$ cat config.mk
export PLATFORM = asap7
export DESIGN_NAME = coin_input_conditioner
export DESIGN_NICKNAME = d
export VERILOG_FILES = /design/src/rtl/coin_pkg.sv /design/src/rtl/debounce_channel.sv /design/src/rtl/coin_input_conditioner.sv
export SDC_FILE = /design/constraint.sdc
export NUM_CORES = 1
export LEC_CHECK = 0
export BUFFER_PORTS_ARGS = -buffer_cell BUFx2_ASAP7_75t_R
export CAP_MARGIN = 20
export CELL_PAD_IN_SITES_DETAIL_PLACEMENT = 1
export CELL_PAD_IN_SITES_GLOBAL_PLACEMENT = 1
export CORE_MARGIN = 0.75
export CORE_UTILIZATION = 40
export CORNER = BC
export CTS_CLUSTER_DIAMETER = 50
export DETAILED_ROUTE_END_ITERATION = 7
export PLACE_DENSITY = 0.77
export REMOVE_ABC_BUFFERS = 1
export SYNTH_ARGS = -nofsm -noshare
export SYNTH_HDL_FRONTEND = slang
export SYNTH_SLANG_ARGS = --single-unit
$ cat constraint.sdc
# times in ps, capacitances in fF
create_clock -name clk -period 319 [get_ports clk]
set_input_delay 47.85 -clock clk [delete_from_list [all_inputs] [get_ports clk]]
set_output_delay 47.85 -clock clk [all_outputs]
set_load 2 [all_outputs]
$ cat src/rtl/coin_pkg.sv
// coin_pkg: shared debounce state encoding and default debounce length for the coin input conditioner
package coin_pkg;
  typedef enum logic [1:0] {IDLE, PRESS_WAIT, HELD, RELEASE_WAIT} deb_state_t;
  localparam int DEBOUNCE_DEFAULT = 500000;
endpackage

$ cat src/rtl/debounce_channel.sv
// debounce_channel: two-flop synchroniser plus press/release debounce FSM for one active-low key
module debounce_channel
  import coin_pkg::*;
#(
  parameter int DEBOUNCE_CYCLES = DEBOUNCE_DEFAULT
) (
  input  logic clk,
  input  logic reset,
  input  logic raw_n,
  output logic held,
  output logic accept
);
  localparam int CNT_W = $clog2(DEBOUNCE_CYCLES + 1);
  localparam logic [CNT_W-1:0] LAST = CNT_W'(DEBOUNCE_CYCLES - 1);
  logic s1_q, s2_q, p;
  deb_state_t state_q, state_d;
  logic [CNT_W-1:0] cnt_q, cnt_d;
  assign p = ~s2_q;
  always_ff @(posedge clk) begin
    if (!reset) begin
      s1_q <= 1'b1;
      s2_q <= 1'b1;
      state_q <= IDLE;
      cnt_q <= '0;
    end else begin
      s1_q <= raw_n;
      s2_q <= s1_q;
      state_q <= state_d;
      cnt_q <= cnt_d;
    end
  end
  // counter only runs in the two wait states and stops at LAST, so it never wraps
  always_comb begin
    state_d = state_q;
    cnt_d = '0;
    case (state_q)
      IDLE: if (p) begin
        state_d = PRESS_WAIT;
        cnt_d = CNT_W'(1);
      end
      PRESS_WAIT:
        if (!p) state_d = IDLE;
        else if (cnt_q == LAST) state_d = HELD;
        else cnt_d = cnt_q + CNT_W'(1);
      HELD: if (!p) begin
        state_d = RELEASE_WAIT;
        cnt_d = CNT_W'(1);
      end
      RELEASE_WAIT:
        if (p) state_d = HELD;
        else if (cnt_q == LAST) state_d = IDLE;
        else cnt_d = cnt_q + CNT_W'(1);
      default: state_d = IDLE;
    endcase
  end
  always_comb begin
    held = (state_q == HELD) || (state_q == RELEASE_WAIT);
    accept = (state_q == PRESS_WAIT) && p && (cnt_q == LAST);
  end
endmodule

$ cat src/rtl/coin_input_conditioner.sv
// coin_input_conditioner: turns two bouncing active-low coin keys into clean, mutually exclusive one-cycle pulses.
// Define COIN_CONDITIONER_LOCKOUT_EN to discard accepts for DEBOUNCE_CYCLES cycles after any coin pulse.
module coin_input_conditioner
  import coin_pkg::*;
#(
  parameter int DEBOUNCE_CYCLES = DEBOUNCE_DEFAULT
) (
  input  logic clk,
  input  logic reset,
  input  logic key_100_n,
  input  logic key_500_n,
  output logic coin_100,
  output logic coin_500,
  output logic held_100,
  output logic held_500
);
  logic acc_100, acc_500, locked;
  logic coin_100_q, coin_100_d, coin_500_q, coin_500_d, pend_q, pend_d;
  debounce_channel #(.DEBOUNCE_CYCLES(DEBOUNCE_CYCLES)) u_ch_100 (
    .clk(clk), .reset(reset), .raw_n(key_100_n), .held(held_100), .accept(acc_100)
  );
  debounce_channel #(.DEBOUNCE_CYCLES(DEBOUNCE_CYCLES)) u_ch_500 (
    .clk(clk), .reset(reset), .raw_n(key_500_n), .held(held_500), .accept(acc_500)
  );
`ifdef COIN_CONDITIONER_LOCKOUT_EN
  localparam int CNT_W = $clog2(DEBOUNCE_CYCLES + 1);
  logic [CNT_W-1:0] lock_q, lock_d;
  assign locked = lock_q != '0;
  always_comb lock_d = (coin_100_d || coin_500_d) ? CNT_W'(DEBOUNCE_CYCLES) : locked ? lock_q - CNT_W'(1) : lock_q;
  always_ff @(posedge clk) begin
    if (!reset) lock_q <= '0;
    else lock_q <= lock_d;
  end
`else
  assign locked = 1'b0;
`endif
  // 500 wins a tie; the deferred 100 is replayed next cycle and ignores lockout
  always_comb begin
    coin_500_d = acc_500 & ~locked;
    coin_100_d = pend_q | (acc_100 & ~acc_500 & ~locked);
    pend_d = acc_100 & acc_500 & ~locked;
  end
  always_ff @(posedge clk) begin
    if (!reset) begin
      coin_100_q <= 1'b0;
      coin_500_q <= 1'b0;
      pend_q <= 1'b0;
    end else begin
      coin_100_q <= coin_100_d;
      coin_500_q <= coin_500_d;
      pend_q <= pend_d;
    end
  end
  assign coin_100 = coin_100_q;
  assign coin_500 = coin_500_q;
endmodule

# Word-level counts from Yosys, hierarchy flattened
# Cells that the tools add are included.
dict set report classes {
  mux 26
  magnitude_cmp 0
  n_div 0
  mul 0
  n_eq_ne 16
  shifts 0
  n_bitwise 6
  n_reduce_logical 10
  addsub 2
}
# cell count
set ops {}
lappend ops {{$pmux 19 s4} 2}
lappend ops {{$mux 19} 6}
lappend ops {{$add 19x1->19 const B} 2}
lappend ops {{$eq 19x19->1 const B} 2}
lappend ops {{$mux 2} 12}
lappend ops {{$pmux 2 s4} 2}
lappend ops {{$eq 2x2->1 const B} 4}
lappend ops {{$reduce_and 4->1} 2}
lappend ops {{$ne 3x1->1 const B} 2}
lappend ops {{$ne 3x3->1 const B} 2}
lappend ops {{$eq 2x1->1 const B} 2}
lappend ops {{$logic_and 1x1->1} 4}
lappend ops {{$logic_not 2->1} 2}
lappend ops {{$mux 1} 4}
lappend ops {{$ne 2x1->1 const B} 2}
lappend ops {{$ne 2x2->1 const B} 2}
lappend ops {{$not 1->1} 3}
lappend ops {{$and 1x1->1} 2}
lappend ops {{$logic_or 1x1->1} 2}
lappend ops {{$or 1x1->1} 1}
dict set report word_totals {
  latchBits 0
  romBits 0
  input_bits 4
  mem_bits_rw 0
  mem_count 0
  wordCells 71
  ff_bits 49
  out_inout_bits 4
}

# Depth between registers and ports, before layout
# Gate-level depths: netlist (run 1).
dict set report logic_depth {
  word_depth 6
  mapped_depth 7
  depth_no_buf 5
}

# Hierarchy
# From an unflattened synthesis (run 1), not the netlist that was laid out.
dict set report unflattened {
  cells_unflattened 228
  area_unflattened_um2 31.172
}
# module area_each_um2 cells_per_inst n_inst
set by_module_without_submodules {}
lappend by_module_without_submodules {debounce_channel 14.857 109 2}
lappend by_module_without_submodules {coin_input_conditioner 1.458 10 1}

# Worst setup path before layout (run 1)
# No wires, ideal clock.
dict set report synth_path {
  path_kind {flip-flop to flip-flop}
  startpoint {reg u_ch_100.cnt_q[0]}
  endpoint {reg u_ch_100.cnt_q[17]}
  setup_slack_ps 84.3
  synth_period_minus_slack_ps 234.7
  t_arrival_ps 219.8
  path_stages_with_launch 7
  t_required_ps 304.1
  path_cell_list {DFFHQNx1 > OR5x1 > OR5x1 > BUFx6f > OR4x1 > XOR2x2 > AND2x4}
}
dict set report synth_via {
  elab_chain_cells 4
  word_cells_on_any_way 6
}
# element line
set synth_rtl {}
lappend synth_rtl {{from (decl)} debounce_channel.sv:17} ;# logic [CNT_W-1:0] cnt_q, cnt_d;
lappend synth_rtl {{from (signal assigned)} debounce_channel.sv:29} ;# cnt_q <= cnt_d;
lappend synth_rtl {{$add 19x1->19 or $eq 19x19->1 (tied branches)} n/a}
lappend synth_rtl {{$mux 19 *} {debounce_channel.sv:43, debounce_channel.sv:51}}
lappend synth_rtl {{$mux 19 (on tied branches)} {debounce_channel.sv:50, debounce_channel.sv:42}}
lappend synth_rtl {{$pmux 19 s4 *} debounce_channel.sv:36} ;# case (state_q)
# Every way passes the cells marked *; elsewhere a longest branch is shown, timed or not.
# A chain may end at the register's enable or synchronous reset.

# Final worst setup path (run 1)
# Ends and elaborated chain as after synthesis.

==> results of run 1 <==
==> per-layer routing <==
metal  share of wire [%]  global-route usage, %  wire, um
M7                     0                      0         0
M6                     0                      0         0
M5                   2.2                   1.84         9
M4                   3.1                   1.40        13
M3                    48                   10.6       199
M2                    47                   12.6       195
==> synth_stat cells (all sizes together) <==
master / count / share of area (%)
OR4: 10 / 3.4
AND4: 5 / 1.7
NOR2: 7 / 2.0
OR5: 6 / 2.3
OA211: 3 / 1.2
INV: 19 / 2.7
AND2: 15 / 4.5
AND3: 27 / 7.9
BUF: 7 / 2.1
XNOR2: 4 / 2.1
OA21: 6 / 2.0
OR2: 8 / 2.3
NAND2: 23 / 6.6
OR3: 15 / 4.3
DFFHQN: 49 / 47
XOR2: 7 / 3.7
OAI21: 10 / 3.8
AND5: 1 / 0.38
==> area by class of cell <==
type	instances	area share (%)
clock buffers	6	1.82
clock inverters	2	0.443
inverters	19	2.53
multi-input cells	147	44.5
flip-flops and latches	49	43.5
well taps	64	5.68
repair buffers	7	1.55
==> through the flow <==
stage	util, %	worst slack [ps]
detailed placement	42.8	69.4
global route	43.8	60.9
CTS	43.8	68.7
finish	43.8	67.8
global placement	42.8	71.2
floorplan	-	80.2
==> sequential cells by signal, indices dropped and copies added (netlist names) <==
name	count
u_ch_100.state_q	2
u_ch_100.cnt_q	19
pend_q	1
u_ch_100.s1_q	1
u_ch_500.s2_q	1
u_ch_500.s1_q	1
u_ch_500.state_q	2
u_ch_100.s2_q	1
u_ch_500.cnt_q	19
coin_500	1
coin_100	1
==> kinds of logic (layout without fill, tap and decap cells) <==
logic type                count (synthesis)  in the layout
AOI/OAI and AO/OA                        19             19
xor gates and xnor gates                 11             11
buffers and inverters                    26             34
and+or+nand+nor                         117            117
DFF                                      49             49
==> worst min-delay path, delay by kind of cell <==
kind	cells	cell delay, ps
buffers and inverters	2	16
AND/OR/NAND/NOR	1	5
==> path summary, 6_finish.rpt <==
kind | start | end | slack (ps) | depth (start not counted)
worst min register to register | u_ch_500.s1_q | u_ch_500.s2_q | 32 | 1
worst max register to register | u_ch_100.cnt_q[0] | u_ch_100.cnt_q[17] | 68 | 5
worst max-delay path | u_ch_100.cnt_q[0] | u_ch_100.cnt_q[17] | 68 | 5
worst min-delay path | key_500_n | u_ch_500.s1_q | 13 | 3
==> where the power goes <==
part | switching (mW) | total [mW] | internal, mW | leakage, nW
sequential | 0.00118 | 0.232 | 0.231 | 7.96
combinational | 0.00260 | 0.00518 | 0.00257 | 10.5
clock | 0.0751 | 0.122 | 0.0465 | 0.544
total | 0.0789 | 0.359 | 0.280 | 19.0
==> flow_summary_export.csv, run 1 <==
group,metric,value,unit
layout,final_cells,294,
synth,synthAdderAreaFrac,0,%
sta,slew_headroom,84.3,%
synth,synth_cell_type_count,23,
synth,synth_seq_cells,49,
sta,worstMarginPinSlew,50.1,ps
cts,clock_sinks,49,
synth,synth-seq-area-share,47.0,%
worst_setup_path,crit_chain,"OR5x1 -> OR5x1 -> OR4x1 -> XOR2x2 -> AND2x4",
synth,syn_area,30.4,um^2
pwr,ir_drop,2.33,mV
pwr,p_leak,19.0,nW
worst_setup_path,worst_ep_required_time,353,ps
grt,grt_overflow,0,
cts,cts_root_buffer,"BUFx2",
sta,skew,3.94,ps
pwr,powerDensity,10900,nW/um^2
floorplan,start_util,40.5,%
sta,rsz0062_at_grt,"no",
layout,drive_gt1_share,26.1,%
worst_setup_path,start_kind,"register",
place,portBuffers,7,
cts,ctsHoldBuffers,0,
place,placed_cell_area,32.1,um^2
floorplan,fp.dieH,10.2,um
outcome,status,"finished, final reports clean",
worst_setup_path,cpPeakStageDelay,56,ps
layout,diodes,0,
worst_setup_path,cp_slowest_cell,"OR5x1",
route,drtAntennaViolNets,0,
grt,grt_pass1_wl,718,um
min_path,hold_path.class,"input pin to register",
place,dp.cells,286,
worst_setup_path,worst_ep_arrival_time,285,ps
cts,h-tree-depth,2,
worst_setup_path,critical_path_class,"register to register",
synth,synth_simple_gate_area_share,35.3,%
floorplan,rows,32,
worst_setup_path,cp-end-kind,"register",
synth,synth_compound_area_share,7.00,%
layout,nets,233,
synth,synth_comb_area_leader,"simple AND/OR/NAND/NOR gates",
worst_setup_path,path_buf_inv,0,
layout,layout_common_cells,"DFFHQNx1, AND3x1, NAND2x1",
synth,avgSynthCellArea,0.137,um^2
sta,drv_slew,0,
pwr,total_power,0.359,mW
cts,cts_resized,0,
route,vias_per_cell,5.98,
route,drt_iter0_drc,48,
grt,grt_pass1_vias,1700,
layout,syn2layout_area_growth,8.15,%
sta,min_period_over_period,78.7,%
floorplan,die-width,10.2,um
floorplan,ios,8,
flow_run,cap_violations,0,
route,finalWirelength,418,um
floorplan,coreArea,75.1,um^2
sta,min_period,251,ps
synth,ys_warn_count,1,
cts,clk_pin_slew,33,ps
layout,multi_input_area,14.6,um^2
cts,clock_path_buffers,2,
layout,fillers,465,
place,hpwl,306,um
cts,post-cts-setup-buffers,0,
worst_setup_path,critPathMostFrequentCell,"OR5x1",
sta,fmax,3.98,GHz
sta,setup_viol,0,
grt,grt_usage,5.43,%
route,num_vias,1757,
worst_setup_path,path_max_fanout,9,
route,wire_per_inst,1.42,um
place,gp_congestion,0.529,
sta,holdWs,13.3,ps
cts,clock_latency,42,ps
route,drc,0,
synth,synth-xor-area-share,5.80,%
layout,ff_latch_area,14.3,um^2
grt,grt_max_degree,19,
layout,final_cell_area,32.9,um^2
worst_setup_path,crit_family,"simple AND/OR/NAND/NOR gates",
floorplan,dieArea,104,um^2
synth,syn-instance-count,222,
sta,hold_viol,0,
sta,setup_tns,0,ps
route,dr.pass1.iters,4,
cts,cts_tree,"done",
layout,final_common_cell,"DFFHQNx1",
cts,cts_buffers,5,
Note: power is estimated with default switching activity, not from simulation.
==> inputs of run 2 (changes only) <==
- clock period: 319 -> 263 ps (I/O delays scaled with it)
==> run 2 against run 1 <==
  * Via count increased by 0.63%
  * Fmax increased by 8.6%
  * Non-clock buffer count increased by 3
  * Sequential power increased by 22%
  * Largest power group unchanged
  * Critical path depth increased by 1
  * Critical path type unchanged
  * Setup slack got worse by 36 ps
  * Largest cell class unchanged
==> flow_summary_export.csv, run 2 (synthesized netlist as in run 1, its figures left out) <==
group,metric,value,unit
cts,cts_tree,"done",
floorplan,coreArea,75.1,um^2
route,wl_m2,200,um
sta,fmax,4.32,GHz
min_path,min_path_cells,3,
sta,slew_headroom,84.2,%
route,drt_iter0_drc,31,
pwr,total_power,0.471,mW
sta,min_period,231,ps
sta,hold_viol,0,
sta,setup_tns,0,ps
sta,holdWs,3.85,ps
grt,grt_pass1_wl,764,um
grt,busiest_layer,"M2",
route,dr.pass1.iters,2,
cts,cts_resized,0,
worst_setup_path,rr_worst_depth,6,
worst_setup_path,cp-end-kind,"register",
route,num_vias,1768,
outcome,status,"finished, final reports clean",
sta,drv_slew,0,
pwr,ir_drop,3.72,mV
layout,final_common_cell,"DFFHQNx1",
layout,final_cell_area,33.4,um^2
grt,grt_max_degree,19,
route,m3_length,209,um
grt,use_m3,11.2,%
worst_setup_path,rr_endpoint,"u_ch_100.cnt_q[14]",
worst_setup_path,worst_ep_arrival_time,265,ps
layout,drive_gt1_share,27.0,%
floorplan,ios,8,
flow_run,cap_violations,0,
layout,layout_common_cells,"DFFHQNx1, AND3x1, NAND2x1",
worst_setup_path,worstReg2RegStart,"u_ch_100.cnt_q[1]",
layout,diodes,0,
floorplan,dieArea,104,um^2
grt,grt_util_m4,1.28,%
floorplan,die-width,10.2,um
worst_setup_path,reg2reg_slack,32,ps
cts,h-tree-depth,2,
sta,setup_viol,0,
min_path,hp-start,"key_500_n",
worst_setup_path,path_max_fanout,7,
place,placed_cell_area,32.4,um^2
cts,post-cts-setup-buffers,0,
cts,cts_root_buffer,"BUFx2",
route,route.m4.wl,16,um
sta,fin_ws,31.6,ps
cts,cts_buffers,5,
min_path,worstHoldEndpoint,"u_ch_500.s1_q",
place,place_worst_setup_slack,34.3,ps
layout,top_regs,"u_ch_100.cnt_q x19, u_ch_500.cnt_q x19",
place,dp.cells,289,
route,finalWirelength,437,um
grt,grt_pass1_vias,1764,
place,gp_congestion,0.544,
worst_setup_path,start_kind,"register",
grt,grt_overflow,0,
floorplan,fp.dieH,10.2,um
route,drc,0,
min_path,hold_path.class,"input pin to register",
sta,min_period_over_period,88.0,%
cts,clk_pin_slew,34,ps
cts,clock_sinks,49,
layout,fin_util,44.4,%
cts,clock_path_buffers,2,
layout,syn2layout_area_growth,9.83,%
place,portBuffers,7,
pwr,powerDensity,14100,nW/um^2
route,drtAntennaViolNets,0,
floorplan,start_util,40.5,%
route,wire_per_inst,1.47,um
cts,ctsHoldBuffers,0,
layout,final_cells,297,
layout,nets,236,
sta,skew,4.37,ps
route,vias_per_cell,5.95,
cts,clock_latency,42,ps
grt,grt.m2_usage,13.7,%
sta,rsz0062_at_grt,"no",
worst_setup_path,worst_ep_required_time,297,ps
place,hpwl,329,um
pwr,p_leak,19.8,nW
floorplan,rows,32,
worst_setup_path,critical_path_class,"register to register",
layout,fillers,467,
sta,worstMarginPinSlew,50.7,ps
grt,grt_usage,5.81,%
-- run 2: cell count changes in the layout (fill, tap and decap cells not counted) --
cell / previous run / this run
BUFx3: 0 / 3
BUFx12: 1 / 0
BUFx24: 0 / 1
BUFx4f: 0 / 1
INVx3: 2 / 1
-- run 2: area by class of cell --
class / count / area, um^2 / share of cell area, %
Clock buffer: 7 / 0.919 / 2.75
Sequential cell: 49 / 14.3 / 42.8
Clock inverter: 1 / 0.0729 / 0.218
Multi-Input combinational cell: 147 / 14.6 / 43.8
Tap cell: 64 / 1.87 / 5.59
Inverter: 19 / 0.831 / 2.49
Timing Repair Buffer: 10 / 0.773 / 2.31
-- run 2: critical path: stages (launching register included) --
cell and delay (ps):
DFFHQNx1 53, OR5x1 48, OR5x1 41, BUFx3 21, OR4x1 31, NAND2x1 9, AND3x1 18
-- run 2: metal layers --
layer / part of all wire (%) / vias to the layer above
M3: 48 / 38
M4: 3.7 / 8
M7: 0 / -
M2: 46 / 948
M5: 2.1 / 0
M1: - / 774
M6: 0 / 0
-- run 2: how the worst max path moves through the flow --
| stage | endpoint | start | cells past startpoint | slack (ps) |
|---|---|---|---|---|
| 2_1_floorplan | u_ch_100.cnt_q[17] | u_ch_100.cnt_q[0] | 5 | 24 |
| 3_3_place_gp | u_ch_100.cnt_q[17] | u_ch_100.cnt_q[1] | 5 | 37 |
| 3_5_place_dp | u_ch_100.cnt_q[17] | u_ch_100.cnt_q[1] | 5 | 34 |
| 4_1_cts | u_ch_100.cnt_q[14] | u_ch_100.cnt_q[1] | 6 | 32 |
| 5_1_grt | u_ch_100.cnt_q[14] | u_ch_100.cnt_q[1] | 6 | 23 |
| 6_report | u_ch_100.cnt_q[14] | u_ch_100.cnt_q[1] | 6 | 32 |
-- run 2: where the power goes --
group,switching [mW],total (mW),internal [mW]
clock,0.0945,0.183,0.0881
combinational,0.00342,0.00674,0.00330
sequential,0.00122,0.282,0.281
total,0.0992,0.471,0.372
==> inputs of run 3 (changes only) <==
- SYNTH_HIERARCHICAL: default -> 1
- SYNTH_MINIMUM_KEEP_SIZE: default -> 0
==> run 3 against run 2 <==
  * Die area grew 2.2%
  * Combinational power fell by 9.6%
  * Critical path depth down 1
  * Setup slack better by 6.3 ps
  * Count of clock-buffer cells in the layout is 1 higher
  * Critical path type unchanged
  * Sequential share of layout area is 0.28 points higher
  * Global-route usage shrank 0.57 points
  * Utilization fell by 0.83 points
  * Power shrank 12%
  * Largest power group unchanged
  * First-iteration DRC count down 23%
  * Clock power down 32%
  * Final cell count grew 1.0%
==> flow_summary_export.csv, run 3 <==
group,metric,value,unit
worst_setup_path,crit_family,"simple AND/OR/NAND/NOR gates",
pwr,p_sw,0.0895,mW
route,dr.pass1.iters,2,
sta,slew_headroom,83.4,%
route,vias_per_cell,5.92,
floorplan,ios,8,
place,gp_congestion,0.535,
worst_setup_path,worstReg2RegStart,"u_ch_100/cnt_q[0]",
grt,grt_pass1_wl,745,um
layout,drive_gt1_share,25.8,%
sta,min_period_over_period,85.6,%
pwr,p_leak,19.7,nW
worst_setup_path,worst-path-stages,5,
worst_setup_path,reg2reg_slack,38,ps
floorplan,fp.dieH,10.3,um
worst_setup_path,start_kind,"register",
grt,grt_max_degree,19,
sta,setup_viol,0,
sta,holdWs,5.47,ps
layout,fin_util,43.6,%
synth,synth_area_leader_cell,"DFFHQNx1",
place,placed_cell_area,32.6,um^2
worst_setup_path,rr_endpoint,"u_ch_100/cnt_q[17]",
cts,clock_sinks,49,
pwr,pwr-share-comb,1.5,%
pwr,powerDensity,12500,nW/um^2
synth,syn_area,31.2,um^2
route,wire_per_inst,1.39,um
route,drt_iter0_drc,24,
worst_setup_path,cp_slowest_cell,"DFFHQNx1",
worst_setup_path,critPathLaunch,"u_ch_100/cnt_q[0]",
cts,cts_resized,0,
floorplan,rows,32,
worst_setup_path,worst_ep_required_time,295,ps
pwr,seq_power_share,68.2,%
route,drtAntennaViolNets,0,
synth,synth_cell_type_count,24,
synth,ys_warn_count,34,
worst_setup_path,cp-end-kind,"register",
pwr,switching_share,21.6,%
layout,nets,239,
sta,fin_ws,38.0,ps
synth,avgSynthCellArea,0.137,um^2
layout,diodes,0,
layout,top_regs,"u_ch_100/cnt_q x19, u_ch_500/cnt_q x19",
sta,fmax,4.44,GHz
floorplan,coreArea,76.0,um^2
flow_run,cap_violations,0,
worst_setup_path,crit_path_end,"u_ch_100/cnt_q[17]",
cts,clock_path_buffers,2,
sta,worstMarginPinSlew,53.1,ps
worst_setup_path,path_max_fanout,8,
synth,async_reset_ff_share,0,%
layout,final_cell_area,33.2,um^2
sta,hold_viol,0,
worst_setup_path,cpPeakStageDelay,52,ps
layout,final_common_cell,"DFFHQNx1",
worst_setup_path,path_buf_inv,0,
grt,grt_usage,5.24,%
worst_setup_path,crit_chain,"OR5x1 -> OR3x1 -> OR4x1 -> NAND2x1 -> AND3x2",
place,hpwl,303,um
synth,synth-seq-area-share,45.8,%
layout,layout_common_cells,"DFFHQNx1, AND3x1, NAND2x1",
cts,cts_tree,"done",
worst_setup_path,worst_ep_arrival_time,257,ps
route,finalWirelength,418,um
synth,yosysTopAreaCellShare,45.8,%
sta,drv_slew,0,
pwr,ir_drop,2.94,mV
layout,syn2layout_area_growth,6.41,%
min_path,hold_path.class,"input pin to register",
cts,cts_root_buffer,"BUFx2",
place,place_worst_setup_slack,39.3,ps
floorplan,dieArea,107,um^2
grt,grt_pass1_vias,1747,
synth,yosys-top-cells-area,"DFFHQNx1, AND3x1, NAND2x1",
cts,h-tree-depth,2,
sta,rsz0062_at_grt,"no",
pwr,p_clk_share,30.3,%
worst_setup_path,rr_worst_depth,5,
synth,yosysMostFrequentCell,"DFFHQNx1",
route,drc,0,
pwr,power.internal,0.324,mW
synth,synth_seq_cells,49,
route,num_vias,1777,
cts,cts_buffers,5,
synth,synthFlopType,"DFFHQNx1",
worst_setup_path,critical_path_class,"register to register",
grt,grt_overflow,0,
sta,skew,3.58,ps
sta,min_period,225,ps
cts,ctsHoldBuffers,0,
cts,clk_pin_slew,30,ps
outcome,status,"finished, final reports clean",
sta,setup_tns,0,ps
floorplan,start_util,41.0,%
place,portBuffers,7,
floorplan,die-width,10.3,um
synth,syn-instance-count,228,
synth,yosys-top-cells-count,"DFFHQNx1, AND3x1, NAND2x1",
cts,post-cts-setup-buffers,0,
cts,clock_latency,41,ps
## run 3: cell types whose count changed after synthesis, sizes merged, moves of 3 or more
cell,change
NAND2,+5
NOR2,-5
XOR2,-5
AND3,+6
OR3,+3
OR2,+4
OAI21,-3
XNOR2,+4
## run 3: layout make-up
class,count,area [um^2]
fillers,475,42.9
well taps,64,1.87
inverters,21,0.933
multi-input cells,150,14.9
clock buffers,8,0.583
repair buffers,8,0.598
flip-flops and latches,49,14.3
## run 3: routing by layer
metal	vias up	wire length, um	GRT usage, %
M2	965	200	12.0
M4	6	14	1.84
M5	0	8	1.88
M1	773	-	-
M6	0	0	0
M7	-	0	0
M3	33	194	9.83
## run 3: worst min-delay path: stages
cell     delay [ps]
BUFx2            11
INVx1             5
NAND2x1           5
## run 3: power by group through the flow
stage               registers [mW]  clock network (mW)  logic, mW
floorplan                    0.293                   0    0.00379
global placement             0.293                   0    0.00613
detailed placement           0.293                   0    0.00618
CTS                          0.282               0.129    0.00618
global route                 0.282               0.136    0.00653
finish                       0.282               0.125    0.00609
## run 3: logic make-up (layout without fill, tap and decap cells)
| group | after synthesis | after routing | synth area share (%) |
|---|---|---|---|
| flops | 49 | 49 | 45.8 |
| simple gates | 125 | 125 | 37.0 |
| xor+xnor | 10 | 10 | 5.33 |
| buf+inv | 29 | 37 | 6.36 |
| compound gates | 15 | 15 | 5.43 |
## run 3: worst min-delay path by stage
stage | cells past startpoint | startpoint | to
finish | 3 | key_500_n | u_ch_500/s1_q
global route | 3 | key_500_n | u_ch_500/s1_q
CTS | 3 | key_100_n | u_ch_100/s1_q
detailed placement | 1 | u_ch_500/s1_q | u_ch_500/s2_q
global placement | 1 | u_ch_500/s1_q | u_ch_500/s2_q
floorplan | 1 | u_ch_100/s1_q | u_ch_100/s2_q
## run 3: through the flow
step	std cells	power, mW
2_1_floorplan	220	0.297
3_3_place_gp	292	0.299
3_5_place_dp	292	0.299
4_1_cts	300	0.418
5_1_grt	300	0.425
6_report	300	0.413
